File: src/rtl/apb_master_bridge_if.sv
// Bundles the request/response port and the APB master port of apb_master_bridge.
// The master modport is the bridge's view; the slave modport is the surrounding fabric's view.
interface apb_master_bridge_if #(
    parameter int ADDR_WIDTH = 32,
    parameter int DATA_WIDTH = 32,
    parameter int STRB_WIDTH = DATA_WIDTH / 8
);
    logic                  req_valid_i;
    logic                  req_ready_o;
    logic [ADDR_WIDTH-1:0] req_addr_i;
    logic                  req_write_i;
    logic [DATA_WIDTH-1:0] req_wdata_i;
    logic [STRB_WIDTH-1:0] req_wstrb_i;
    logic [2:0]            req_prot_i;

    logic                  rsp_valid_o;
    logic                  rsp_ready_i;
    logic [DATA_WIDTH-1:0] rsp_rdata_o;
    logic                  rsp_err_o;

    logic [ADDR_WIDTH-1:0] paddr_o;
    logic [2:0]            pprot_o;
    logic                  psel_o;
    logic                  penable_o;
    logic                  pwrite_o;
    logic [DATA_WIDTH-1:0] pwdata_o;
    logic [STRB_WIDTH-1:0] pstrb_o;
    logic                  pready_i;
    logic [DATA_WIDTH-1:0] prdata_i;
    logic                  pslverr_i;

    modport master (
        input  req_valid_i, req_addr_i, req_write_i, req_wdata_i, req_wstrb_i, req_prot_i,
        output req_ready_o,
        output rsp_valid_o, rsp_rdata_o, rsp_err_o,
        input  rsp_ready_i,
        output paddr_o, pprot_o, psel_o, penable_o, pwrite_o, pwdata_o, pstrb_o,
        input  pready_i, prdata_i, pslverr_i
    );

    modport slave (
        output req_valid_i, req_addr_i, req_write_i, req_wdata_i, req_wstrb_i, req_prot_i,
        input  req_ready_o,
        input  rsp_valid_o, rsp_rdata_o, rsp_err_o,
        output rsp_ready_i,
        input  paddr_o, pprot_o, psel_o, penable_o, pwrite_o, pwdata_o, pstrb_o,
        output pready_i, prdata_i, pslverr_i
    );
endinterface

File: src/rtl/apb_master_bridge.sv
// Single-outstanding valid/ready request -> APB SETUP+ACCESS transfer -> one response beat.
// Latency: accept edge N, SETUP N+1, ACCESS N+2 (+1 per APB wait), response N+3 (+waits).
// Backpressure: req_ready only in IDLE; response held until rsp_ready. APB_BRIDGE_TIMEOUT_EN adds an ACCESS timeout.
module apb_master_bridge #(
    parameter int ADDR_WIDTH     = 32,
    parameter int DATA_WIDTH     = 32,
    parameter int STRB_WIDTH     = DATA_WIDTH / 8,
    parameter int TIMEOUT_CYCLES = 256
) (
    input  logic                clk_i,
    input  logic                rst_ni,
    apb_master_bridge_if.master bus
);

    if (ADDR_WIDTH < 1) begin : g_bad_addr_width
        $error("apb_master_bridge: ADDR_WIDTH must be >= 1");
    end
    if ((DATA_WIDTH < 8) || (DATA_WIDTH % 8 != 0)) begin : g_bad_data_width
        $error("apb_master_bridge: DATA_WIDTH must be a multiple of 8");
    end
    if (STRB_WIDTH != DATA_WIDTH / 8) begin : g_bad_strb_width
        $error("apb_master_bridge: STRB_WIDTH is derived from DATA_WIDTH");
    end
    if (TIMEOUT_CYCLES < 1) begin : g_bad_timeout
        $error("apb_master_bridge: TIMEOUT_CYCLES must be >= 1");
    end

    typedef enum logic [1:0] {
        IDLE   = 2'd0,
        SETUP  = 2'd1,
        ACCESS = 2'd2,
        RESP   = 2'd3
    } state_t;

    state_t                state_q, state_d;
    logic                  cap_en;
    logic                  rsp_load;
    logic [DATA_WIDTH-1:0] rsp_rdata_d;
    logic                  rsp_err_d;

    logic [ADDR_WIDTH-1:0] addr_q;
    logic                  write_q;
    logic [DATA_WIDTH-1:0] wdata_q;
    logic [STRB_WIDTH-1:0] wstrb_q;
    logic [2:0]            prot_q;
    logic [DATA_WIDTH-1:0] rdata_q;
    logic                  err_q;

`ifdef APB_BRIDGE_TIMEOUT_EN
    localparam int CNT_W = $clog2(TIMEOUT_CYCLES + 1);
    localparam logic [CNT_W-1:0] CNT_LAST = CNT_W'(TIMEOUT_CYCLES - 1);

    logic [CNT_W-1:0] cnt_q;

    // Cleared in SETUP so it starts at zero on the first ACCESS cycle.
    always_ff @(posedge clk_i) begin
        if (!rst_ni) begin
            cnt_q <= '0;
        end else if (state_q == SETUP) begin
            cnt_q <= '0;
        end else if ((state_q == ACCESS) && !bus.pready_i) begin
            cnt_q <= cnt_q + 1'b1;
        end
    end
`endif

    always_ff @(posedge clk_i) begin
        if (!rst_ni) begin
            state_q <= IDLE;
        end else begin
            state_q <= state_d;
        end
    end

    always_comb begin
        state_d     = state_q;
        cap_en      = 1'b0;
        rsp_load    = 1'b0;
        rsp_rdata_d = '0;
        rsp_err_d   = 1'b0;
        case (state_q)
            IDLE: begin
                if (bus.req_valid_i) begin
                    cap_en  = 1'b1;
                    state_d = SETUP;
                end
            end
            SETUP: begin
                state_d = ACCESS;
            end
            ACCESS: begin
                if (bus.pready_i) begin
                    rsp_load    = 1'b1;
                    rsp_rdata_d = write_q ? '0 : bus.prdata_i;
                    rsp_err_d   = bus.pslverr_i;
                    state_d     = RESP;
                end
`ifdef APB_BRIDGE_TIMEOUT_EN
                else if (cnt_q == CNT_LAST) begin
                    rsp_load    = 1'b1;
                    rsp_rdata_d = '0;
                    rsp_err_d   = 1'b1;
                    state_d     = RESP;
                end
`endif
            end
            RESP: begin
                if (bus.rsp_ready_i) begin
                    state_d = IDLE;
                end
            end
            default: begin
                state_d = IDLE;
            end
        endcase
    end

    always_ff @(posedge clk_i) begin
        if (!rst_ni) begin
            addr_q  <= '0;
            write_q <= 1'b0;
            wdata_q <= '0;
            wstrb_q <= '0;
            prot_q  <= '0;
        end else if (cap_en) begin
            addr_q  <= bus.req_addr_i;
            write_q <= bus.req_write_i;
            wdata_q <= bus.req_wdata_i;
            wstrb_q <= bus.req_wstrb_i;
            prot_q  <= bus.req_prot_i;
        end
    end

    always_ff @(posedge clk_i) begin
        if (!rst_ni) begin
            rdata_q <= '0;
            err_q   <= 1'b0;
        end else if (rsp_load) begin
            rdata_q <= rsp_rdata_d;
            err_q   <= rsp_err_d;
        end
    end

    // Control outputs decode straight from the state register; payload comes from the capture flops.
    assign bus.req_ready_o = rst_ni && (state_q == IDLE);
    assign bus.psel_o      = (state_q == SETUP) || (state_q == ACCESS);
    assign bus.penable_o   = (state_q == ACCESS);
    assign bus.rsp_valid_o = (state_q == RESP);
    assign bus.rsp_rdata_o = rdata_q;
    assign bus.rsp_err_o   = err_q;
    assign bus.paddr_o     = addr_q;
    assign bus.pwrite_o    = write_q;
    assign bus.pwdata_o    = wdata_q;
    assign bus.pstrb_o     = wstrb_q;
    assign bus.pprot_o     = prot_q;

endmodule

File: src/flat_wrapper.sv
// flat-port wrapper written by rule: the top's interface ports become plain ports
module apb_master_bridge_flat 
#(
    parameter int ADDR_WIDTH     = 32,
    parameter int DATA_WIDTH     = 32,
    parameter int STRB_WIDTH     = DATA_WIDTH / 8,
    parameter int TIMEOUT_CYCLES = 256
)
  (clk_i, rst_ni, bus_req_valid_i, bus_req_addr_i, bus_req_write_i, bus_req_wdata_i, bus_req_wstrb_i, bus_req_prot_i, bus_req_ready_o, bus_rsp_valid_o, bus_rsp_rdata_o, bus_rsp_err_o, bus_rsp_ready_i, bus_paddr_o, bus_pprot_o, bus_psel_o, bus_penable_o, bus_pwrite_o, bus_pwdata_o, bus_pstrb_o, bus_pready_i, bus_prdata_i, bus_pslverr_i);
  apb_master_bridge_if #(.ADDR_WIDTH(ADDR_WIDTH), .DATA_WIDTH(DATA_WIDTH), .STRB_WIDTH(STRB_WIDTH)) bus_i ();
  input  logic clk_i;
  input  logic rst_ni;
  input wire logic [$bits(bus_i.req_valid_i)-1:0] bus_req_valid_i;
  input wire logic [$bits(bus_i.req_addr_i)-1:0] bus_req_addr_i;
  input wire logic [$bits(bus_i.req_write_i)-1:0] bus_req_write_i;
  input wire logic [$bits(bus_i.req_wdata_i)-1:0] bus_req_wdata_i;
  input wire logic [$bits(bus_i.req_wstrb_i)-1:0] bus_req_wstrb_i;
  input wire logic [$bits(bus_i.req_prot_i)-1:0] bus_req_prot_i;
  output wire logic [$bits(bus_i.req_ready_o)-1:0] bus_req_ready_o;
  output wire logic [$bits(bus_i.rsp_valid_o)-1:0] bus_rsp_valid_o;
  output wire logic [$bits(bus_i.rsp_rdata_o)-1:0] bus_rsp_rdata_o;
  output wire logic [$bits(bus_i.rsp_err_o)-1:0] bus_rsp_err_o;
  input wire logic [$bits(bus_i.rsp_ready_i)-1:0] bus_rsp_ready_i;
  output wire logic [$bits(bus_i.paddr_o)-1:0] bus_paddr_o;
  output wire logic [$bits(bus_i.pprot_o)-1:0] bus_pprot_o;
  output wire logic [$bits(bus_i.psel_o)-1:0] bus_psel_o;
  output wire logic [$bits(bus_i.penable_o)-1:0] bus_penable_o;
  output wire logic [$bits(bus_i.pwrite_o)-1:0] bus_pwrite_o;
  output wire logic [$bits(bus_i.pwdata_o)-1:0] bus_pwdata_o;
  output wire logic [$bits(bus_i.pstrb_o)-1:0] bus_pstrb_o;
  input wire logic [$bits(bus_i.pready_i)-1:0] bus_pready_i;
  input wire logic [$bits(bus_i.prdata_i)-1:0] bus_prdata_i;
  input wire logic [$bits(bus_i.pslverr_i)-1:0] bus_pslverr_i;
  assign bus_i.req_valid_i = bus_req_valid_i;
  assign bus_i.req_addr_i = bus_req_addr_i;
  assign bus_i.req_write_i = bus_req_write_i;
  assign bus_i.req_wdata_i = bus_req_wdata_i;
  assign bus_i.req_wstrb_i = bus_req_wstrb_i;
  assign bus_i.req_prot_i = bus_req_prot_i;
  assign bus_req_ready_o = bus_i.req_ready_o;
  assign bus_rsp_valid_o = bus_i.rsp_valid_o;
  assign bus_rsp_rdata_o = bus_i.rsp_rdata_o;
  assign bus_rsp_err_o = bus_i.rsp_err_o;
  assign bus_i.rsp_ready_i = bus_rsp_ready_i;
  assign bus_paddr_o = bus_i.paddr_o;
  assign bus_pprot_o = bus_i.pprot_o;
  assign bus_psel_o = bus_i.psel_o;
  assign bus_penable_o = bus_i.penable_o;
  assign bus_pwrite_o = bus_i.pwrite_o;
  assign bus_pwdata_o = bus_i.pwdata_o;
  assign bus_pstrb_o = bus_i.pstrb_o;
  assign bus_i.pready_i = bus_pready_i;
  assign bus_i.prdata_i = bus_prdata_i;
  assign bus_i.pslverr_i = bus_pslverr_i;
  apb_master_bridge #(.ADDR_WIDTH(ADDR_WIDTH), .DATA_WIDTH(DATA_WIDTH), .STRB_WIDTH(STRB_WIDTH), .TIMEOUT_CYCLES(TIMEOUT_CYCLES)) u_core (.clk_i(clk_i), .rst_ni(rst_ni), .bus(bus_i));
endmodule
File: config.mk
export PLATFORM = asap7
export DESIGN_NAME = apb_master_bridge_flat
export DESIGN_NICKNAME = d
export VERILOG_FILES = /design/src/rtl/apb_master_bridge_if.sv /design/src/rtl/apb_master_bridge.sv /design/src/flat_wrapper.sv
export SDC_FILE = /design/constraint.sdc
export NUM_CORES = 1
export LEC_CHECK = 0
export ABC_AREA = 1
export BUFFER_PORTS_ARGS = -buffer_cell BUFx2_ASAP7_75t_R
export CAP_MARGIN = 5
export CORE_UTILIZATION = 45
export CORNER = WC
export CTS_CLUSTER_DIAMETER = 10
export DETAILED_ROUTE_END_ITERATION = 7
export PLACE_DENSITY = 0.69
export SLEW_MARGIN = 0
export SYNTH_ARGS = -nofsm -noshare
export SYNTH_HDL_FRONTEND = slang
export SYNTH_SLANG_ARGS = --single-unit
File: constraint.sdc
# times in ps, capacitances in fF
create_clock -name clk_i -period 810 [get_ports clk_i]
set_input_delay 40.5 -clock clk_i [delete_from_list [all_inputs] [get_ports clk_i]]
set_output_delay 40.5 -clock clk_i [all_outputs]
set_load 0.5 [all_outputs]
Word-level counts from Yosys, hierarchy flattened

Index checks and enable logic that the tools add are counted.

Word-level logic and storage cells: 31
Register bits: 107
Input bits: 110
Output and inout port bits: 109

Equality and inequality tests: 6
Multiplexer cells: 13
Reductions and logical operators: 4

Operators with widths:

| operator             | number |
|---|---|
| $mux W32             | 3 |
| $pmux W2 S4          | 1 |
| $mux W1              | 6 |
| $mux W2              | 3 |
| $eq A2 B2 Y1 const B | 2 |
| $ne A2 B1 Y1 const B | 2 |
| $reduce_and A3 Y1    | 1 |
| $eq A2 B1 Y1 const B | 1 |
| $logic_not A2 Y1     | 1 |
| $ne A2 B2 Y1 const B | 1 |
| $logic_and A1 B1 Y1  | 1 |
| $logic_or A1 B1 Y1   | 1 |

Logic depth before layout (Yosys ltp)

Gate-level depths: netlist of run 1.

Depth after elaboration: 3
Gate-level depth with buffers: 6
Depth with buffers taken out: 4

Least setup slack after synthesis of run 1

No wires, ideal clock.

Path type: register -> register
Start point: register u_core.state_q[0]
End point: register u_core.addr_q[10] (netlist: u_core.bus.paddr_o[10])
Required time: 780.3 ps
Period minus slack after synthesis: 302.3 ps
Path buffers: 3
Slack: 507.7 ps
Cell stages (with the launch flop): 7
Library setup time: 29.7 ps
Arrival time: 272.6 ps
Cells stage by stage: DFFHQNx1 > BUFx12f > NAND3x2 > BUFx12f > BUFx12f > OAI21x1 > NOR2x2

Word-level cells in the longest chain between the ends: 2

RTL lines:

| item                   | line                     | source |
|---|---|---|
| from (decl)            | apb_master_bridge.sv:35  | `state_t state_q, state_d;` |
| from (signal assigned) | apb_master_bridge.sv:71  | `state_q <= state_d;` |
| $logic_not A2 Y1       | apb_master_bridge.sv:81  | `case (state_q)` |
| $mux W1                | apb_master_bridge.sv:81  |  |
| to (signal assigned)   | apb_master_bridge.sv:126 | `addr_q <= bus.req_addr_i;` |
| to (decl)              | apb_master_bridge.sv:41  | `logic [ADDR_WIDTH-1:0] addr_q;` |

No other way between the ends.
A chain may end at the register's enable or synchronous reset.

Worst setup path after layout of run 1

Start point: register u_core.state_q[0]
End point: output bus_penable_o

Word-level cells in the longest chain between the ends: 1

RTL lines:

| item         | line                     | source |
|---|---|---|
| $eq A2 B2 Y1 | apb_master_bridge.sv:147 | `assign bus.penable_o = (state_q == ACCESS);` |
| to (decl)    | flat_wrapper.sv:27       | `output wire logic [$bits(bus_i.penable_o)-1:0] bus_penable_o;` |

No other way between the ends.

==> results.toml, run 1 <==
[outcome]
status = "finished, final reports clean"

[synth]
syn-cell-area_sq_um = 84.87
yosysMostFrequentCell = "DFFHQNx1"
synth_simple_gate_area_share_pct = 30.68
synth_compound_area_share_pct = 19.28
yosysWarnings = 1
synth_flop_cell = "DFFHQNx1"
ys_types = 23
synth_nets = 731
syn_inst = 621
yosysSeqAreaShare_pct = 36.76
netlist.area_leader.share_pct = 36.76
synth_comb_area_leader = "simple AND/OR/NAND/NOR gates"
synthXorXnorAreaFrac_pct = 0.1890
ys_seq_elements = 107
synth-async-reset-ratio_pct = 0
synthAdderAreaFrac_pct = 0
synth_top_area_cell = "DFFHQNx1"
synthTopCellsByArea = "DFFHQNx1 (37%), OAI21x1 (15%), AND2x2 (11%), NOR2x2 (10%), INVx1 (5.5%)"
synth_common_cells = "DFFHQNx1 (107), INVx1 (106), OAI21x1 (106), AND2x2 (104), NOR2x2 (61)"
syn_avg_cell_area_sq_um = 0.1367

[grt]
grt_pass1_vias = 6363
grt_max_degree = 58
overflow = 0
grt_pass1_wl_microns = 2925
grt_use_total_pct = 9.106

[timing]
worst_pin_slew_ps = 262.3
slew-limit-headroom_pct = 18.03
period_minus_slack_ps = 589.1
setup_slack_ps = 220.9
rsz0062_at_grt = "no"
post-route-period-util_pct = 72.73
finalMaxSlewViolations = 0
hold_viol_final = 0
setup_viol = 0
max_clock_freq_ghz = 1.698
fin_tns_setup_ps = 0
skew_ps = 7.161

[floorplan]
io_pins = 219
core_sq_um = 184.4
fp.dieW_microns = 15.73
start_util_pct = 46.02
fp.dieH_microns = 15.73
dieArea_sq_um = 247.5
std_cell_rows = 50

[route]
vias = 6277
antenna_left = 0
wl_m2_microns = 634
drcViolationCount = 0
wl_m4_microns = 194
via_per_inst = 5.812
dr_wl_m3_microns = 898
firstDrtPassIters = 2
totalWireLength_microns = 1867
first_iter_violations = 123
wl_per_cell_microns = 1.729

[finish]
final_core_util_pct = 60.49
antennaDiodeCount = 0
areaGrowthSynthToFinish_pct = 31.46
fillers = 892
drive_gt1_share_pct = 59.18
fin_nets = 1087
final_cells = 1080
stdcell_area_sq_um = 111.6

[worst_setup_path]
path_class = "register to output port"
startpoint_type = "register"
cp_max_fo = 22
cp.required_ps = 770
setup.worst_path.end_class = "output port"
cp.arrival_ps = 549

[power]
power_density_mw_per_mm2 = 2879
p_leak_uw = 1.312
ir_drop_mv = 0.8910

[clocking]
htree_levels = 3
clock-sinks = 107
cts_tree = "done"
clk_pin_slew_worst_paths_ps = 40
clk_path_buf_depth = 2
clock_latency_ps = 96
cts-buffers-inserted = 9
cts-root-buf = "BUFx4"

[placement]
placed_cell_area_sq_um = 98.34
post-place-ws_ps = 325.5
dp.cells = 904
place.port_buffers = 218
dp_hpwl_microns = 1296
globalplace.congestion = 0.5649

[flow_run]
cap_violations = 0

[min_path]
hp-class = "primary input to register"
[critical path, cell delays in order (launching register included)]
cell	delay, ps
DFFHQNx1	152
INVx5	30
NOR2x2	104
BUFx5	110
BUFx2	45
[routing by layer]
layer | track usage, % | share of wire [%]
M3 | 18.37 | 48
M5 | 4.248 | 7.4
M6 | 0 | 0
M7 | 0 | 0
M4 | 3.976 | 10
M2 | 17.98 | 34
[through the flow]
| step | total power (uW) | hold slack, ps |
|---|---|---|
| after floorplan | 237.1 | 50.67 |
| after global placement | 253.4 | 81.07 |
| after detailed placement | 255.2 | 82.21 |
| after CTS | 320.5 | 0.09422 |
| after global routing | 332.6 | 0.3985 |
| final | 321.2 | 7.506 |
[kinds of logic (layout without fill, tap and decap cells)]
group,after synthesis,in the layout
and+or+nand+nor,219,219
buffers and inverters,154,513
AOI/OAI and AO/OA,140,140
DFF,107,107
xor gates and xnor gates,1,1
[placed cells by master (no fill, tap or decap), types with 2 or more instances in the layout]
master | Yosys | final
NAND3x2 | 6 | 6
INVx3 | 0 | 3
OAI21x1 | 106 | 106
AOI21x1 | 33 | 33
BUFx2 | 13 | 388
NOR2x1 | 15 | 15
BUFx4 | 2 | 9
NAND3x1 | 28 | 28
DFFHQNx1 | 107 | 107
NAND2x1 | 3 | 3
NOR2x2 | 61 | 61
BUFx5 | 4 | 2
AND2x2 | 104 | 104
INVx1 | 106 | 106
[power by group]
part           leakage (uW)  internal, uW  switching [uW]
sequential            0.290           140            6.45
combinational         0.998          56.1            56.9
clock                0.0231          22.5            38.1
[final timing paths]
check | start | endpoint | slack, ps | cells after the start
worst max-delay path | u_core.state_q[0]$_SDFFE_PN0P_ | bus_penable_o | 221 | 4
worst min-delay path | bus_req_prot_i[1] | u_core.bus.pprot_o[1]$_SDFFE_PN0P_ | 8 | 4
worst max register to register | u_core.state_q[0]$_SDFFE_PN0P_ | u_core.bus.pwdata_o[26]$_SDFFE_PN0P_ | 320 | 4
worst min register to register | u_core.bus.rsp_rdata_o[26]$_SDFFE_PN0P_ | u_core.bus.rsp_rdata_o[26]$_SDFFE_PN0P_ | 93 | 3
[flip-flops by register name, indices dropped and copies added (netlist names)]
signal                  cells
u_core.bus.rsp_rdata_o     32
u_core.bus.pwdata_o        32
u_core.bus.pstrb_o          4
u_core.bus.paddr_o         32
u_core.bus.pprot_o          3
u_core.state_q              2
u_core.bus.rsp_err_o        1
u_core.bus.pwrite_o         1
[area by class of cell]
type | instances | area, sq um | share of cell area [%]
Inverter | 109 | 4.870 | 4.365
Tap cell | 100 | 2.916 | 2.614
Clock buffer | 12 | 1.268 | 1.137
Clock inverter | 2 | 0.1458 | 0.1307
Sequential cell | 107 | 31.20 | 27.97
Multi-Input combinational cell | 360 | 42.56 | 38.15
Timing Repair Buffer | 390 | 28.61 | 25.64
[timing repair]
| action | 4_1_cts | 5_1_grt |
|---|---|---|
| hold buffers | 129 | 33 |
| endpoints found under the setup margin | 0 | 0 |
| setup buffers | 0 | 0 |
| gates resized for setup | 0 | 0 |
| endpoints found under the hold margin | 75 | 33 |
(Power assumes the default switching activity.)
==> run 2: changes to the inputs <==
--- a/config.mk
+++ b/config.mk
@@ -5,14 +5,14 @@
 export SDC_FILE = /design/constraint.sdc
 export NUM_CORES = 1
 export LEC_CHECK = 0
-export ABC_AREA = 1
+export ABC_AREA = 0
 export BUFFER_PORTS_ARGS = -buffer_cell BUFx2_ASAP7_75t_R
 export CAP_MARGIN = 5
 export CORE_UTILIZATION = 45
 export CORNER = WC
 export CTS_CLUSTER_DIAMETER = 10
 export DETAILED_ROUTE_END_ITERATION = 7
-export PLACE_DENSITY = 0.69
+export PLACE_DENSITY = 0.73
 export SLEW_MARGIN = 0
 export SYNTH_ARGS = -nofsm -noshare
 export SYNTH_HDL_FRONTEND = slang
==> constraint.sdc (replaced) <==
# times in ps, capacitances in fF
create_clock -name clk_i -period 480 [get_ports clk_i]
set_input_delay 24 -clock clk_i [delete_from_list [all_inputs] [get_ports clk_i]]
set_output_delay 24 -clock clk_i [all_outputs]
set_load 0.5 [all_outputs]
==> run 2 against run 1 <==
  * Critical path depth down 1
  * Die area down 11%
  * Synthesized area down 12%
  * First-iteration DRC count up 42%
  * Sequential cell count unchanged
  * Critical endpoint is now bus_psel_o
==> results.toml, run 2 <==
[synth]
netlist.area_leader.share_pct = 41.92
ys_seq_elements = 107
syn-cell-area_sq_um = 74.43
synthTopCellsByArea = "DFFHQNx1 (42%), OA211x2 (11%), NAND2x1 (8.7%), BUFx3 (7.8%), INVx1 (6.4%)"
synth_flop_cell = "DFFHQNx1"
yosysSeqAreaShare_pct = 41.92
syn_avg_cell_area_sq_um = 0.1195
synth-async-reset-ratio_pct = 0
synth_top_area_cell = "DFFHQNx1"
yosysMostFrequentCell = "INVx1"
synth_common_cells = "INVx1 (109), DFFHQNx1 (107), NAND2x1 (74), OA211x2 (72), BUFx3 (66)"
syn_inst = 623
synth_nets = 733
ys_types = 19
yosysWarnings = 1

[floorplan]
io_pins = 219
dieArea_sq_um = 220.8
fp.dieW_microns = 14.86
start_util_pct = 45.83
std_cell_rows = 47
core_sq_um = 162.4
fp.dieH_microns = 14.86

[power]
p_leak_uw = 1.274
ir_drop_mv = 1.784
power_density_mw_per_mm2 = 5238

[grt]
gr-max-usage-layer = "M2"
grt_use_m2_pct = 21.59
overflow = 0
grt_use_total_pct = 9.896
m3_usage_pct = 18.84
grt_pass1_wl_microns = 2910
grt_pass1_vias = 6236
m4_usage_pct = 3.314
grt_max_degree = 106

[placement]
place.port_buffers = 218
dp.cells = 827
globalplace.congestion = 0.5814
post-place-ws_ps = 104.9
dp_hpwl_microns = 1137

[worst_setup_path]
ff2ff_path_depth = 5
rrSetupSlack_ps = 88
max_stage_delay_ps = 121
cp_max_fo = 38
cp.arrival_ps = 402
rr_startpoint = "u_core.state_q[1]$_SDFFE_PN0P_"
cp.required_ps = 456
worstReg2RegEnd = "u_core.state_q[0]$_SDFFE_PN0P_"
setup.worst_path.end_class = "output port"
path_class = "register to output port"
startpoint_type = "register"
path_cells = "BUFx3, XOR2x2, BUFx2"
slowest_stage = "DFFHQNx2"

[min_path]
min_from = "bus_pslverr_i"
hp-class = "primary input to register"
holdPathEnd = "u_core.bus.rsp_err_o$_SDFFE_PN0P_"
hold_depth = 4

[clocking]
postCtsSetupBuffers = 0
cts_tree = "done"
clk_path_buf_depth = 2
clock-sinks = 107
clk_pin_slew_worst_paths_ps = 50
htree_levels = 3
cts-root-buf = "BUFx4"
cts-buffers-inserted = 9
clock_latency_ps = 99

[finish]
layout_common_cells = "BUFx2 (407), INVx1 (109), DFFHQNx1 (106), NAND2x1 (74), OA211x2 (72)"
final_cells = 1026
drive_gt1_share_pct = 58.05
layout_commonest_cell = "BUFx2"
fin_nets = 1037
final_core_util_pct = 61.41
antennaDiodeCount = 0
areaGrowthSynthToFinish_pct = 34.01

[timing]
period_minus_slack_ps = 425.6
hold_viol_final = 0
whs_ps = 11.68
post-route-period-util_pct = 88.67
fin_tns_setup_ps = 0
skew_ps = 8.586
setup_viol = 0
setup_slack_ps = 54.37
max_clock_freq_ghz = 2.349
worst_pin_slew_ps = 312.3
slew-limit-headroom_pct = 2.418
finalMaxSlewViolations = 0
rsz0062_at_grt = "no"

[route]
vias = 6347
wl_per_cell_microns = 1.767
totalWireLength_microns = 1813
first_iter_violations = 175
antenna_left = 0
firstDrtPassIters = 4
via_per_inst = 6.186
drcViolationCount = 0

[flow_run]
cap_violations = 0

[outcome]
status = "finished, final reports clean"
==> run 2: layer usage <==
layer / wire length [microns] / up-vias
M6: 0 / 0
M5: 110 / 0
M2: 644 / 3199
M7: 0 / -
M3: 849 / 499
M4: 207 / 114
M1: - / 2535
==> run 2: kinds of logic (layout without fill, tap and decap cells) <==
kind of cell	count (synthesis)	in the layout	share of synthesized area [%]
xor+xnor	1	1	0.2155
buf+inv	229	538	20.29
compound gates	107	107	15.59
simple gates	179	179	21.98
flops	107	107	41.92
==> run 2: worst max-delay path by stage <==
stage	startpoint	depth (start not counted)	end
after CTS	u_core.state_q[0]$_SDFFE_PN0P_	3	bus_rsp_valid_o
after detailed placement	u_core.state_q[1]$_SDFFE_PN0P_	4	u_core.bus.rsp_err_o$_SDFFE_PN0P_
after floorplan	u_core.state_q[0]$_SDFFE_PN0P_	5	u_core.bus.paddr_o[27]$_SDFFE_PN0P_
final	u_core.state_q[0]$_SDFFE_PN0P_	3	bus_psel_o
after global placement	u_core.state_q[1]$_SDFFE_PN0P_	4	u_core.bus.rsp_err_o$_SDFFE_PN0P_
after global routing	u_core.state_q[0]$_SDFFE_PN0P_	3	bus_psel_o
==> run 2: area by class of cell <==
| class | instances | area [sq um] |
|---|---|---|
| Fill cell | 754 | 62.66 |
| Inverter | 109 | 4.768 |
| Sequential cell | 107 | 31.22 |
| Multi-Input combinational cell | 287 | 28.12 |
| Clock buffer | 12 | 1.997 |
| Timing Repair Buffer | 413 | 30.30 |
| Tap cell | 94 | 2.741 |
| Clock inverter | 4 | 0.5978 |
==> run 2: worst max-delay path: cells and delay by family, from the launching register on <==
family,cells,cell delay (ps)
XOR/XNOR,1,74
flip-flops,1,121
buffers and inverters,2,105
==> run 2: report_power, final <==
part	total [uW]	switching [uW]	internal (uW)
Sequential	246	12.7	233
Clock	143	72.3	70.4
Combinational	133	57.2	75.2
Total	522	142	379
==> run 2: metrics by stage <==
step,instance area (sq um),power (uW)
2_1_floorplan,74.43,351.6
3_3_place_gp,83.79,364.3
3_5_place_dp,83.79,366.1
4_1_cts,98.71,520.7
5_1_grt,99.74,538.6
6_report,99.74,522.4
==> run 2: what timing repair did <==
item	CTS	global route
endpoints found under the hold margin	107	14
gates resized for setup	0	1
hold buffers	169	14
endpoints found under the setup margin	0	1
==> run 3: changes to the inputs <==
--- a/config.mk
+++ b/config.mk
@@ -8,7 +8,9 @@
 export ABC_AREA = 0
 export BUFFER_PORTS_ARGS = -buffer_cell BUFx2_ASAP7_75t_R
 export CAP_MARGIN = 5
-export CORE_UTILIZATION = 45
+export CELL_PAD_IN_SITES_DETAIL_PLACEMENT = 1
+export CELL_PAD_IN_SITES_GLOBAL_PLACEMENT = 2
+export CORE_UTILIZATION = 27
 export CORNER = WC
 export CTS_CLUSTER_DIAMETER = 10
 export DETAILED_ROUTE_END_ITERATION = 7
==> run 3 against run 2 <==
  * Clock skew is 1.3 ps lower
  * Worst setup slack worse by 26 ps
  * Cell area up 1.5%
  * Cell count increased by 2.9%
  * Global-route usage down 3.2 points
  * Critical path type unchanged
  * Critical path depth up 1
  * Power shrank 0.84%
  * Largest cell class unchanged
  * First-iteration DRC count fell by 38%
  * Highest routed layer unchanged
  * Worst hold slack lost 1.3 ps
  * Sequential cell count unchanged
  * Via count is 4.3% lower
==> results.toml, run 3 (same netlist as run 2, synthesis figures left out) <==
[outcome]
status = "finished, final reports clean"

[floorplan]
start_util_pct = 27.35
dieArea_sq_um = 346.1
std_cell_rows = 61
fp.dieW_microns = 18.60
io_pins = 219
fp.dieH_microns = 18.60
core_sq_um = 272.2

[finish]
final_core_util_pct = 37.19
layout_commonest_cell = "BUFx2"
fin_nets = 1039
areaGrowthSynthToFinish_pct = 35.96
layout_common_cells = "BUFx2 (407), INVx1 (109), DFFHQNx1 (106), NAND2x1 (74), OA211x2 (72)"
final_cells = 1056
antennaDiodeCount = 0
drive_gt1_share_pct = 58.14
stdcell_area_sq_um = 101.2

[clocking]
clock-sinks = 107
cts-root-buf = "BUFx4"
cts_tree = "done"
ctsResizeCount = 0
htree_levels = 3
cts-buffers-inserted = 9
clock_latency_ps = 100
clk_pin_slew_worst_paths_ps = 56
clk_path_buf_depth = 2
postCtsSetupBuffers = 0

[worst_setup_path]
crit_top_cell = "BUFx2"
cp.arrival_ps = 427
rrSetupSlack_ps = 98
max_stage_delay_ps = 135
path_cells = "INVx1, BUFx2, AND2x2, BUFx2"
setup.worst_path.end_class = "output port"
path_class = "register to output port"
cp.required_ps = 456
slowest_stage = "DFFHQNx1"
cp_max_fo = 20
startpoint_type = "register"

[route]
first_iter_violations = 109
drcViolationCount = 0
firstDrtPassIters = 4
wl_per_cell_microns = 1.793
vias = 6073
antenna_left = 0
via_per_inst = 5.751
totalWireLength_microns = 1893

[timing]
hold_viol_final = 0
max_clock_freq_ghz = 2.216
post-route-period-util_pct = 94.01
period_minus_slack_ps = 451.2
finalMaxSlewViolations = 0
worst_pin_slew_ps = 203.7
skew_ps = 7.281
fin_tns_setup_ps = 0
rsz0062_at_grt = "no"
slew-limit-headroom_pct = 36.34
setup_viol = 0
setup_slack_ps = 28.77

[placement]
place.port_buffers = 218
dp_hpwl_microns = 1247
post-place-ws_ps = 104.8
globalplace.congestion = 0.5328
dp.cells = 857
placed_cell_area_sq_um = 84.88

[flow_run]
cap_violations = 0

[power]
p_leak_uw = 1.275
ir_drop_mv = 2.011
power_density_mw_per_mm2 = 5119

[grt]
grt_max_degree = 75
overflow = 0
grt_pass1_wl_microns = 2999
grt_use_total_pct = 6.670
grt_pass1_vias = 6335

[min_path]
hp-class = "primary input to register"
run 3: cell type report:
cell class                 count  area [sq um]
tap                          122         3.558
clock buffer                  11         1.560
sequential                   107         31.22
clock inverter                 5         1.414
inverter                     109         4.768
multi-input combinational    287         28.12
fill                        1776         171.0
timing repair buffer         415         30.56
run 3: worst paths after layout:
check                                                from                                      end  depth (start not counted)
setup / recovery           u_core.state_q[1]$_SDFFE_PN0P_                            bus_penable_o                          4
hold / removal                           bus_prdata_i[29]  u_core.bus.rsp_rdata_o[29]$_SDFFE_PN0P_                          5
setup reg to reg           u_core.state_q[0]$_SDFFE_PN0P_       u_core.bus.paddr_o[8]$_SDFFE_PN0P_                          4
hold reg to reg   u_core.bus.rsp_rdata_o[23]$_SDFFE_PN0P_  u_core.bus.rsp_rdata_o[23]$_SDFFE_PN0P_                          3
run 3: what timing repair did:
action | in CTS | in global routing
hold endpoints to repair | 107 | 8
setup endpoints to repair | 0 | 0
hold buffers | 175 | 8
run 3: metal layers:
| layer | vias to the layer above | track usage [%] | routed length (microns) |
|---|---|---|---|
| M7 | - | 0 | 0 |
| M6 | 0 | 0 | 0 |
| M5 | 0 | 2.864 | 106 |
| M4 | 120 | 2.684 | 173 |
| M3 | 311 | 13.12 | 880 |
| M2 | 3103 | 14.13 | 732 |
| M1 | 2539 | - | - |
run 3: critical path: cells and delay by family, from the launching register on:
| kind | cells | cell delay, ps |
|---|---|---|
| AND/OR/NAND/NOR | 1 | 53 |
| buffers and inverters | 3 | 135 |
| flip-flops | 1 | 135 |
run 3: report_power, final:
part           internal, uW  switching [uW]  leakage (uW)
logic                  75.0            55.5         0.942
clock network          58.2            81.9        0.0416
registers               234            12.6         0.292
run 3: per-stage QoR:
step | hold slack, ps | total power (uW)
2_1_floorplan | 26.42 | 351.6
3_3_place_gp | 55.42 | 367.1
3_5_place_dp | 55.38 | 367.1
4_1_cts | -13.68 | 522.9
5_1_grt | 2.067 | 539.6
6_report | 10.37 | 518.0
